--- src/rtl/store_merge_unit.sv ---
// Sub-word store unit: turns SW/SH/SB requests into word-wide memory writes.
// SW writes straight through; SH/SB perform a read-modify-write of the
// enclosing word. Misaligned or reserved requests raise addr_err instead.
// Every output is decoded from the state register and latched registers only.
module store_merge_unit #(
  parameter int ADDR_W = 32
) (
  input  logic              clk,
  input  logic              rst,
  input  logic              req,
  input  logic [1:0]        op,
  input  logic [ADDR_W-1:0] addr,
  input  logic [31:0]       wdata,
  output logic              ready,
  output logic [ADDR_W-1:0] mem_addr,
  output logic              mem_rd,
  input  logic [31:0]       mem_rdata,
  output logic              mem_wr,
  output logic [31:0]       mem_wdata,
  output logic              done,
  output logic              addr_err
);
  localparam int NUM_LANES = 4;
  localparam int VEC_W     = 8;

  localparam logic [1:0] OP_SW = 2'b00;
  localparam logic [1:0] OP_SH = 2'b01;
  localparam logic [1:0] OP_SB = 2'b10;
  localparam logic [1:0] OP_RS = 2'b11;

  typedef enum logic [2:0] {IDLE, READ, MERGE, WRITE, ERR} state_t;

  typedef struct packed {
    logic [1:0]        op;
    logic [ADDR_W-1:0] addr;
    logic [31:0]       wdata;
  } req_t;

  state_t state, state_nxt;
  req_t   req_q;
  logic [31:0] word_q;   // write data: raw wdata for SW, merged word for SH/SB
  logic        accept;
  logic        bad;

  logic [NUM_LANES-1:0]            lane_en;
  logic [NUM_LANES-1:0][VEC_W-1:0] lane_src;
  logic [NUM_LANES-1:0][VEC_W-1:0] rd_lanes;
  logic [NUM_LANES-1:0][VEC_W-1:0] merged;

  assign accept = (state == IDLE) && req;

  // Classify the incoming request: reserved op or misalignment for its size.
  always_comb begin
    bad = 1'b0;
    case (op)
      OP_SW:   bad = (addr[1:0] != 2'b00);
      OP_SH:   bad = addr[0];
      OP_RS:   bad = 1'b1;
      default: bad = 1'b0;
    endcase
  end

  // Next-state decode; SW skips the read, sub-word stores go through READ/MERGE.
  always_comb begin
    state_nxt = state;
    case (state)
      IDLE: begin
        if (req) begin
          if (bad)             state_nxt = ERR;
          else if (op == OP_SW) state_nxt = WRITE;
          else                 state_nxt = READ;
        end
      end
      READ:    state_nxt = MERGE;
      MERGE:   state_nxt = WRITE;
      WRITE:   state_nxt = IDLE;
      ERR:     state_nxt = IDLE;
      default: state_nxt = IDLE;
    endcase
  end

  // Byte-lane enables and replicated source data from the latched request.
  always_comb begin
    lane_en  = '1;
    lane_src = req_q.wdata;
    case (req_q.op)
      OP_SB: begin
        lane_en  = 4'b0001 << req_q.addr[1:0];
        lane_src = {4{req_q.wdata[7:0]}};
      end
      OP_SH: begin
        lane_en  = req_q.addr[1] ? 4'b1100 : 4'b0011;
        lane_src = {2{req_q.wdata[15:0]}};
      end
      default: begin
        lane_en  = '1;
        lane_src = req_q.wdata;
      end
    endcase
  end

  assign rd_lanes = mem_rdata;

  genvar gi;
  generate
    for (gi = 0; gi < NUM_LANES; gi++) begin : g_lane
      assign merged[gi] = lane_en[gi] ? lane_src[gi] : rd_lanes[gi];
    end
  endgenerate

  // State register; reset abandons any in-flight store.
  always_ff @(posedge clk or posedge rst) begin
    if (rst) state <= IDLE;
    else     state <= state_nxt;
  end

  // Request latch on acceptance; write word loaded at accept (SW) or MERGE.
  always_ff @(posedge clk or posedge rst) begin
    if (rst) begin
      req_q  <= '0;
      word_q <= '0;
    end else if (accept) begin
      req_q  <= '{op: op, addr: addr, wdata: wdata};
      word_q <= wdata;
    end else if (state == MERGE) begin
      word_q <= merged;
    end
  end

  assign ready     = (state == IDLE);
  assign mem_rd    = (state == READ);
  assign mem_wr    = (state == WRITE);
  assign done      = (state == WRITE);
  assign addr_err  = (state == ERR);
  assign mem_addr  = {req_q.addr[ADDR_W-1:2], 2'b00};
  assign mem_wdata = word_q;

endmodule

--- config.mk ---
export PLATFORM = ihp-sg13g2
export DESIGN_NAME = store_merge_unit
export DESIGN_NICKNAME = d
export VERILOG_FILES = /design/src/rtl/store_merge_unit.sv
export SDC_FILE = /design/constraint.sdc
export NUM_CORES = 1
export LEC_CHECK = 0
export BUFFER_PORTS_ARGS = -buffer_cell sg13g2_buf_1
export CAP_MARGIN = 20
export CORE_ASPECT_RATIO = 0.9
export CORE_MARGIN = 20
export CORE_UTILIZATION = 39
export CTS_BUF_LIST = sg13g2_buf_8
export DETAILED_ROUTE_END_ITERATION = 7
export PLACE_DENSITY = 0.65
export REMOVE_ABC_BUFFERS = 1
export SYNTH_ARGS = -nofsm -noshare
export SYNTH_HDL_FRONTEND = slang
export SYNTH_SLANG_ARGS = --single-unit
--- constraint.sdc ---
create_clock -name clk -period 3.7 [get_ports clk]
set_input_delay 1.11 -clock clk [delete_from_list [all_inputs] [get_ports clk]]
set_output_delay 1.11 -clock clk [all_outputs]
set_load 0.01 [all_outputs]
==> results.md, run 1 <==
* Sequential share of the synthesized area at 0.497
* CTS tree: built
* CTS Buf Count at 17
* Wire per inst at 32.7 um
* Total power at 4840 uW
* Synthesis-to-layout area growth at 11.7%
* DRT Pass-1 Iters at 4
* Starting Density at 0.402
* Sink Count at 101
* Vias post-DR at 4,596
* CTS resizes at 0
* Final Slew Violations at 0
* Initial antenna violation count at 0
* Kind of critical path: input pin to flip-flop
* Hold Crit Class: flip-flop to flip-flop
* Postcts setup bufs at 0
* Setup TNS at 0 ps
* Synth warn at 1
* Pins over their fanout limit at 1
* Share of layout cells above drive strength 1 at 0.0340
* Horiz. Die Dim at 208 um
* WL final at 24,100 um
* GRT Overall Usage at 0.0791
* Clk Latency, worst-skew pair at 230 ps
* Synth Register Bits at 101
* Unrepaired setup endpoints after global routing: no
* Peak VDD IR at 4.07 mV
* Post-layout min period at 2310 ps
* GRT overflow at 0
* Starting DRT DRC Count at 239
* DPL Wire Length at 19,700 um
* Worst Path Required at 3810 ps
* Clock buffer depth at 2
* Cell variety after synth at 33
* Crit end category: flip-flop
* Fmax at 0.434 GHz
* Status: complete, but fails checks
* Clock Tree Root: buf_8
* Leakage power at 0.907 uW
* Hold-fix buffers, CTS at 0
* Port-buffer cells at 167
* Most frequent cells in the layout: 228 x buf_1, 101 x dfrbpq_1, 55 x mux2_1
* Relative slew slack at 0.772
* Antenna Nets Post-Route at 0
* CP Launch Type: input pin
* Nets at 828
* Via/cell ratio at 6.24
* Final period util at 0.623
* Maxcap violations at 0
* CTS clock-pin slew for the worst setup and hold paths at 30 ps
* Slew @ Worst Pin at 571 ps
* Fin util at 0.449
* Fillcell total at 1,486
* Diode count at 0
* Peak fanout along the critical path at 8
* H-tree lvl count at 4
* Area of the die at 0.0399 sq mm
* Vias in the first global route at 4,817
* First-pass GRT wire length at 35,100 um
* Site row count at 39
* Post-detailed-route DRC marker count at 0
* Setup violators final at 0
* Hold Violations, Final at 0
* Mapped Area at 0.00995 sq mm
* Core Region at 0.0248 sq mm
* Mean Syn Cell Area at 17.8 sq um
* Routability cong. at 0.544
* Chip Height at 192 um
* Largest net degree at the start of global routing at 17
* Failing checks: fanout limit
* Well tap count at 0
* Commonest non-fill, non-tap cell in the layout: buf_1
* PwrDens at 435 mW/mm^2
* Worst Skew at 4.08 ps
* I/O pins at 170
* Crit path DAT at 2420 ps
* Syn Inst Count at 559
-- per-layer routing --
layer   track usage  vias up  wire length, um
Metal2        0.178     2128            11300
Metal5            0        -                0
Metal3        0.142      112            12100
Metal4     0.000557        0              649
Metal1            -     2356                -
-- registers in the layout, indices dropped and copies added, names as in the netlist --
name / flops
state: 3
req_q: 36
mem_wdata: 32
mem_addr: 30
-- per-stage QoR --
step / setup WS, ps / cells / hold WS [ps] / cell area, sq um
6_report: 1390 / 736 / 304 / 11100
5_1_grt: 1260 / 736 / 326 / 11100
4_1_cts: 1380 / 736 / 300 / 11100
3_5_place_dp: 1130 / 708 / 291 / 10700
3_3_place_gp: 1230 / 708 / 287 / 10700
2_1_floorplan: 432 / 480 / 279 / 9000
-- worst paths after layout --
| path | start | to | slack (ps) | depth (start not counted) |
|---|---|---|---|---|
| min | mem_wdata[20] | mem_wdata[20] | 300 | 2 |
| max reg2reg | state[2] | mem_wdata[5] | 2080 | 8 |
| max | req | mem_addr[4] | 1390 | 7 |
| min in group asynchronous | rst | req_q[29] | 1280 | 2 |
| min reg2reg | mem_wdata[20] | mem_wdata[20] | 300 | 2 |
| max in group asynchronous | rst | req_q[16] | 1690 | 5 |
-- cell families (layout without fill, tap and decap cells) --
group	Yosys count	after routing	synth area share
buffers and inverters	114	290	0.115
xor gates and xnor gates	2	2	0.00292
muxes	58	58	0.106
AOI/OAI and AO/OA	107	107	0.114
and+or+nand+nor	176	176	0.164
other	1	2	0.000729
DFF	101	101	0.497
-- report_power, final --
| part | switching, uW | total (uW) | internal, uW |
|---|---|---|---|
| sequential | 241 | 2490 | 2250 |
| clock | 276 | 621 | 344 |
| combinational | 977 | 1720 | 748 |
-- layout make-up --
cell class | count | area (sq um) | area share
timing repair buffer | 228 | 1650 | 0.149
clock buffer | 17 | 401 | 0.0361
tie | 2 | 14.5 | 0.00131
multi-input combinational | 343 | 3850 | 0.347
sequential | 101 | 4950 | 0.445
inverter | 34 | 185 | 0.0167
clock inverter | 11 | 59.9 | 0.00539
-- Yosys cell counts --
library cell	instances	area, sq um
nand3_1	23	209
nor2_1	23	167
inv_1	34	185
xnor2_1	1	14.5
nor2b_2	1	12.7
nand2_2	1	10.9
or2_1	8	72.6
mux2_2	3	59.9
or3_1	7	88.9
dfrbpq_1	101	4950
and2_1	4	36.3
a22oi_1	14	152
buf_2	16	145
buf_1	36	261
nor2b_1	3	27.2
buf_16	3	136
buf_4	19	276
nand3b_1	10	127
a21o_1	18	229
nor4_1	1	10.9
nor2_2	3	32.7
nand2b_1	5	45.4
tielo	1	7.26
xor2_1	1	14.5
nand4_1	39	425
buf_8	6	142
nand2_1	43	312
a221oi_1	14	203
nor3_1	4	36.3
o21ai_1	51	463
mux2_1	55	998
and4_1	1	14.5
a21oi_1	10	90.7
-- worst max-delay path, cell delays in order --
cell,delay (ps)
buf_1,170
nor2b_1,200
nand2_1,210
buf_1,180
buf_1,170
buf_1,200
mux2_1,170
No activity file was read; power rests on OpenSTA's default activity.
==> inputs of run 2 (changes only) <==
- clock period: 3.7 -> 2.25 ns (I/O delays scaled with it)
==> run 2 against run 1 <==
Net effect: the run still ends with fanout limit unresolved; routed wire length is 1.7% higher; sequential share of layout area shrank 0.30 points; clock skew down 1.3 ps; clock-buffer cell count did not move; flip-flop and latch count did not move; utilization up 0.30 points; register-to-register slack got worse by 1500 ps; sequential power is 65% higher; critical path type unchanged; largest power group unchanged.
==> results.md, run 2 (synthesized netlist as in run 1, its figures left out) <==
* Initial antenna violation count at 0 (unchanged)
* Metal4 Wirelength at 664 um (+2.3%)
* Post-route cell area at 0.0112 sq mm (+0.67%)
* Nets at 838 (+1.2%)
* Sink Count at 101 (unchanged)
* Starting DRT DRC Count at 207 (-13%)
* Commonest non-fill, non-tap cell in the layout: buf_1
* Uppermost layer routed: Metal4
* Vias in the first global route at 4,931 (+2.4%)
* Core Region at 0.0248 sq mm (unchanged)
* Crit end category: flip-flop
* Total power at 8000 uW (+65%)
* Largest net degree at the start of global routing at 17 (unchanged)
* Area post-placement at 0.0107 sq mm (+0.70%)
* Peak VDD IR at 5.52 mV (+36%)
* Critical Path Max Stage Delay at 220 ps (about the same)
* Metal3 Wirelength at 12,200 um (+0.12%)
* Hold-fix buffers, CTS at 0 (unchanged)
* Status: complete, but fails checks
* Fin util at 0.452 (+0.00300)
* Final Slew Violations at 0 (unchanged)
* Starting Density at 0.402 (unchanged)
* CTS Buf Count at 17 (unchanged)
* Peak fanout along the critical path at 8 (unchanged)
* Setup TNS at 0 ps (unchanged)
* Cell seen most often among critical-path stages: buf_1
* PwrDens at 715 mW/mm^2 (+64%)
* Bufs and invs on worst path at 3 (-1)
* Sw Share at 0.311 (+0.00230)
* Clock Tree Root: buf_8
* WL final at 24,500 um (+1.7%)
* Well tap count at 0 (unchanged)
* GRT overflow at 0 (unchanged)
* CTS resizes at 0 (unchanged)
* Kind of critical path: input pin to flip-flop
* Postcts setup bufs at 0 (unchanged)
* Post-detailed-route DRC marker count at 0 (unchanged)
* Leakage power at 0.900 uW (-0.83%)
* Relative slew slack at 0.774 (+0.00137)
* Unrepaired setup endpoints after global routing: no
* Site row count at 39 (unchanged)
* Most frequent cells in the layout: 237 x buf_1, 101 x dfrbpq_1, 55 x mux2_1
* First-pass GRT wire length at 36,100 um (+2.8%)
* Diode count at 0 (unchanged)
* Max FFs per register at 36 (unchanged)
* Via/cell ratio at 6.16 (-1.4%)
* Post-layout min period at 1700 ps
* Worst Path Required at 2360 ps (-1450 ps)
* Antenna Nets Post-Route at 0 (unchanged)
* DRT Pass-1 Iters at 4 (unchanged)
* Gate power share at 0.359 (+0.002)
* Clock buffer depth at 2 (unchanged)
* P_sw at 2490 uW (+67%)
* Failing checks: fanout limit
* Share of layout cells above drive strength 1 at 0.0349 (+0.000885)
* CTS tree: built
* Port-buffer cells at 167 (unchanged)
* Routability cong. at 0.545 (+0.29%)
* Metal2 Wirelength at 11,600 um (+3.3%)
* Critical path's top delay family: buffers and inverters
* Slew @ Worst Pin at 568 ps (-3.43 ps)
* Setup violators final at 0 (unchanged)
* Crit path DAT at 1820 ps (-600 ps)
* Crit-path cells: buf_1 -> nor2b_1 -> nand2_1 -> buf_1 -> buf_1 -> mux2_1
* Worst Skew at 2.77 ps (-1.30 ps)
* CTS clock-pin slew for the worst setup and hold paths at 30 ps (about the same)
* Critical-path top delay cell: nand2_1
* CP Launch Type: input pin
* Hold Violations, Final at 0 (unchanged)
* DPL Wire Length at 20,100 um (+1.8%)
* Area of the die at 0.0399 sq mm (unchanged)
* Fmax at 0.588 GHz
* I/O pins at 170 (unchanged)
* Maxcap violations at 0 (unchanged)
* H-tree lvl count at 4 (unchanged)
* Vias post-DR at 4,595 (-0.022%)
* Hold Crit Class: flip-flop to flip-flop
* Synthesis-to-layout area growth at 12.4%
* Most flops, register: req_q
* Clock share of power at 0.128 (about the same)
* Chip Height at 192 um (unchanged)
* Final period util at 0.756
* Sequential share of power at 0.513 (-0.002)
* Clk Latency, worst-skew pair at 230 ps (about the same)
* Pins over their fanout limit at 1 (unchanged)
* Horiz. Die Dim at 208 um (unchanged)
* Internal at 5510 uW (+65%)
* GRT Overall Usage at 0.0810 (+0.00185)
* Wire per inst at 32.8 um (+0.30%)
run 2: cell count changes in the layout (fill, tap and decap cells not counted):
cell / before / now
buf_1: 228 / 237
buf_2: 0 / 1
run 2: area by class of cell:
class                   instances  area (sq um)
fillers                      1508         13600
flip-flops and latches        101          4950
multi-input cells             343          3850
repair buffers                238          1730
clock buffers                  17           401
inverters                      34           185
clock inverters                11          59.9
tie cells                       2          14.5
run 2: path summary, 6_finish.rpt:
check	from	to	slack, ps	cells after the start
hold / removal	mem_wdata[16]	mem_wdata[16]	310	2
setup / recovery	req	mem_addr[12]	550	6
setup reg to reg	req_q[65]	mem_wdata[21]	560	6
hold reg to reg	mem_wdata[16]	mem_wdata[16]	310	2
max in group asynchronous	rst	mem_wdata[17]	970	4
min in group asynchronous	rst	mem_addr[3]	920	3
run 2: tightest hold or removal path, cell delays in order, from the launching register on:
cell      delay, ps
dfrbpq_1        180
inv_1            30
a221oi_1         60
run 2: through the flow:
stage | instances | hold WS (ps) | worst slack, ps
2_1_floorplan | 480 | 279 | -583
3_3_place_gp | 718 | 287 | 384
3_5_place_dp | 718 | 289 | 301
4_1_cts | 746 | 299 | 562
5_1_grt | 746 | 320 | 432
6_report | 746 | 305 | 549
run 2: power groups by stage:
| stage | registers, uW | logic, uW | clock network, uW |
|---|---|---|---|
| 2_1_floorplan | 4160 | 1760 | 0 |
| 3_3_place_gp | 4100 | 2770 | 0 |
| 3_5_place_dp | 4130 | 2870 | 0 |
| 4_1_cts | 4110 | 2880 | 1040 |
| 5_1_grt | 4170 | 3160 | 1100 |
| 6_report | 4100 | 2870 | 1020 |
run 2: metal layers:
metal / global-route usage / vias up
Metal4: 0.000445 / 0
Metal3: 0.141 / 102
Metal1: - / 2375
Metal5: 0 / -
Metal2: 0.186 / 2118
==> inputs of run 3 (changes only) <==
- ABC_AREA: not set -> 1
- PLACE_DENSITY: 0.65 -> 0.68
- clock period: 2.25 -> 1.5 ns (I/O delays scaled with it)
==> run 3 against run 2 <==
Net effect: the flow still finishes with violations (fanout limit); clock-buffer cell count stayed put; die area shrank 3.9%; total power rose by 51%; routed wire length decreased by 11%; register-to-register slack lost 360 ps; worst hold slack worse by 15 ps; via count decreased by 3.3%; combinational power up 62%; clock power grew 51%; area after synthesis is 4.8% lower; sequential power increased by 44%; critical endpoint is now mem_wdata[21]; highest routed layer unchanged.
==> results.md, run 3 <==
* R2R Path End: mem_wdata[21]
* Sw Share at 0.316 (+0.00500)
* Nets at 907 (+8.2%)
* Site row count at 38 (-2.6%)
* Synth area leaders: dfrbpq_1 52%, a21oi_1 8.2%, nand2_1 7.1%
* Setup violators final at 0 (unchanged)
* Horiz. Die Dim at 204 um (-2.0%)
* Leakage power at 0.818 uW (-9.1%)
* Layer with the highest usage: Metal2
* CTS Buf Count at 17 (unchanged)
* Pins over their fanout limit at 1 (unchanged)
* Compound-cell area share of the yosys netlist at 0.123 (+0.00834)
* Post-synth top cells: 101 x dfrbpq_1, 93 x nand2_1, 86 x a21oi_1
* Hold Violations, Final at 0 (unchanged)
* Fmax at 0.769 GHz
* Top cell type's share of synthesized area at 0.522 (+0.0252)
* Metal3 Usage GRT at 0.139 (-0.00202)
* Postcts setup bufs at 0 (unchanged)
* Diode count at 0 (unchanged)
* CP Launch Type: flip-flop
* Sequential share of the synthesized area at 0.522 (+0.0252)
* Sequential share of power at 0.487 (-0.026)
* Slew @ Worst Pin at 281 ps (-286 ps)
* Peak VDD IR at 30.0 mV (+440%)
* Max FFs per register at 36 (unchanged)
* Hold-fix buffers, CTS at 0 (unchanged)
* Top_reg_cell synth: dfrbpq_1
* Internal at 8260 uW (+50%)
* Clk Latency, worst-skew pair at 230 ps (about the same)
* Post-detailed-route DRC marker count at 0 (unchanged)
* Commonest non-fill, non-tap cell in the layout: buf_1
* Antenna Nets Post-Route at 0 (unchanged)
* Reg2reg start: state[2]
* Status: complete, but fails checks
* Failing checks: fanout limit
* CTS clock-pin slew for the worst setup and hold paths at 30 ps (about the same)
* Chip Height at 188 um (-1.9%)
* Most flops, register: req_q
* Clock buffer depth at 2 (unchanged)
* Area of the die at 0.0384 sq mm (-3.9%)
* WL final at 21,800 um (-11%)
* First-pass GRT wire length at 33,300 um (-7.8%)
* Initial antenna violation count at 0 (unchanged)
* Worst hold slack at 290 ps (-15.4 ps)
* Core Region at 0.0235 sq mm (-5.1%)
* Final period util at 0.867
* Most common cell in the netlist: dfrbpq_1
* Gate power share at 0.386 (+0.027)
* Most frequent cells in the layout: 212 x buf_1, 101 x dfrbpq_1, 93 x nand2_1
* Starting DRT DRC Count at 189 (-8.7%)
* Clock share of power at 0.127 (about the same)
* Starting Density at 0.403 (+0.00101)
* Xor and xnor area share after synthesis at 0.00307 (+0.000148)
* Mapped Area at 0.00947 sq mm (-4.8%)
* Worst hold start: mem_wdata[30]
* H-tree lvl count at 4 (unchanged)
* Simple-Gate Fraction of Synth Area at 0.181 (+0.0175)
* Hold depth at 2 (unchanged)
* Peak fanout along the critical path at 8 (unchanged)
* Share of layout cells above drive strength 1 at 0.0859 (+0.0510)
* DPL Wire Length at 17,900 um (-11%)
* Hold Crit Class: flip-flop to flip-flop
* Metal3 Wirelength at 11,100 um (-9.1%)
* Crit end category: flip-flop
* DRT Pass-1 Iters at 4 (unchanged)
* Syn Inst Count at 603 (+7.9%)
* Vias post-DR at 4,442 (-3.3%)
* Clock Tree Root: buf_8
* Metal2 GRT Util at 0.169 (-0.0170)
* Fillcell total at 1,426 (-5.4%)
* Worst Skew at 4.97 ps (+2.20 ps)
* PwrDens at 1070 mW/mm^2 (+49%)
* Synth Register Bits at 101 (unchanged)
* Routability cong. at 0.578 (+5.9%)
* Cell variety after synth at 25 (-24%)
* Sink Count at 101 (unchanged)
* Final Slew Violations at 0 (unchanged)
* Well tap count at 0 (unchanged)
* Worst Path Required at 1600 ps (-760 ps)
* Post-layout min period at 1300 ps
* Via/cell ratio at 5.45 (-12%)
* P_sw at 3820 uW (+54%)
* Synthesis-to-layout area growth at 19.6%
* CTS tree: built
* Reg2Reg Depth at 9 (+3)
* Post-synthesis mux area share at 0.0632 (-0.0431)
* Main combinational cell family by area after synthesis: simple AND/OR/NAND/NOR gates
* Maxcap violations at 0 (unchanged)
* Total power at 12,100 uW (+51%)
* Vias in the first global route at 4,742 (-3.8%)
* Relative slew slack at 0.888 (+0.114)
* Worst hold endpoint: mem_wdata[30]
* Synth warn at 1 (unchanged)
* R2R Setup Slk at 200 ps (-360 ps)
* Wire per inst at 26.8 um (-18%)
* Metal2 Wirelength at 10,300 um (-12%)
* Crit path DAT at 1400 ps (-420 ps)
* GRT Overall Usage at 0.0765 (-0.00449)
* I/O pins at 170 (unchanged)
* Kind of critical path: flip-flop to flip-flop
* GRT overflow at 0 (unchanged)
* Port-buffer cells at 167 (unchanged)
* Mean Syn Cell Area at 15.7 sq um (-12%)
* Largest net degree at the start of global routing at 17 (unchanged)
* Metal4 Track Usage GR at 0 (-0.000445)
* Metal4 Wirelength at 507 um (-24%)
* Fin util at 0.482 (+0.0301)
* Unrepaired setup endpoints after global routing: no
* Yosys top cell by area: dfrbpq_1
run 3: worst max path at each step:
| stage | start | end | slack, ps |
|---|---|---|---|
| finish | state[2] | mem_wdata[21] | 200 |
| global route | state[2] | mem_wdata[21] | 50 |
| CTS | state[2] | mem_wdata[21] | 90 |
| detailed placement | req | mem_addr[14] | -100 |
| global placement | req | mem_addr[14] | 130 |
| floorplan | req | mem_wdata[31] | -1660 |
run 3: cell type report:
| cell class | count | area (sq um) | share of cell area |
|---|---|---|---|
| sequential | 101 | 4950 | 0.437 |
| multi-input combinational | 380 | 3500 | 0.309 |
| timing repair buffer | 247 | 2070 | 0.183 |
| clock buffer | 17 | 401 | 0.0354 |
| inverter | 57 | 336 | 0.0296 |
| clock inverter | 11 | 59.9 | 0.00528 |
| tie | 2 | 14.5 | 0.00128 |
run 3: layer usage:
| metal | vias up | share of wire |
|---|---|---|
| Metal1 | 2423 | - |
| Metal2 | 1958 | 0.47 |
| Metal3 | 61 | 0.51 |
| Metal4 | 0 | 0.023 |
| Metal5 | - | 0 |
run 3: logic make-up (layout without fill, tap and decap cells):
kind of cell / Yosys count / in the layout
simple gates: 217 / 217
compound gates: 128 / 128
buf+inv: 121 / 332
flops: 101 / 101
mux: 33 / 33
xor+xnor: 2 / 2
other cells: 1 / 2
run 3: timing repair:
action                     in CTS  in global routing
setup endpoints to repair       0                  1
hold endpoints to repair        0                  0
gates resized for setup         0                  1
run 3: power groups by stage:
stage / clock (uW) / sequential, uW / combinational (uW)
final: 1540 / 5890 / 4660
after global routing: 1680 / 5990 / 5260
after detailed placement: 0 / 5940 / 4690
after CTS: 1570 / 5900 / 4730
after floorplan: 0 / 6050 / 2750
after global placement: 0 / 5910 / 4660
run 3: worst max-delay path, cell delays in order, from the launching register on:
cell and delay, ps:
dfrbpq_1 210, nor2_1 90, nand2_2 70, nor2b_2 140, buf_8 130, buf_4 120, buf_8 90, buf_2 130
a21oi_1 90, a21oi_1 90
run 3: stage by stage:
step | area [sq um] | instances | setup slack [ps] | setup TNS [ps]
5_1_grt | 11300 | 815 | 51.9 | 0
2_1_floorplan | 8800 | 540 | -1660 | -200860
3_3_place_gp | 10900 | 785 | 125 | 0
6_report | 11300 | 815 | 200 | 0
4_1_cts | 11300 | 815 | 85.3 | 0
3_5_place_dp | 10900 | 787 | -99.6 | -642
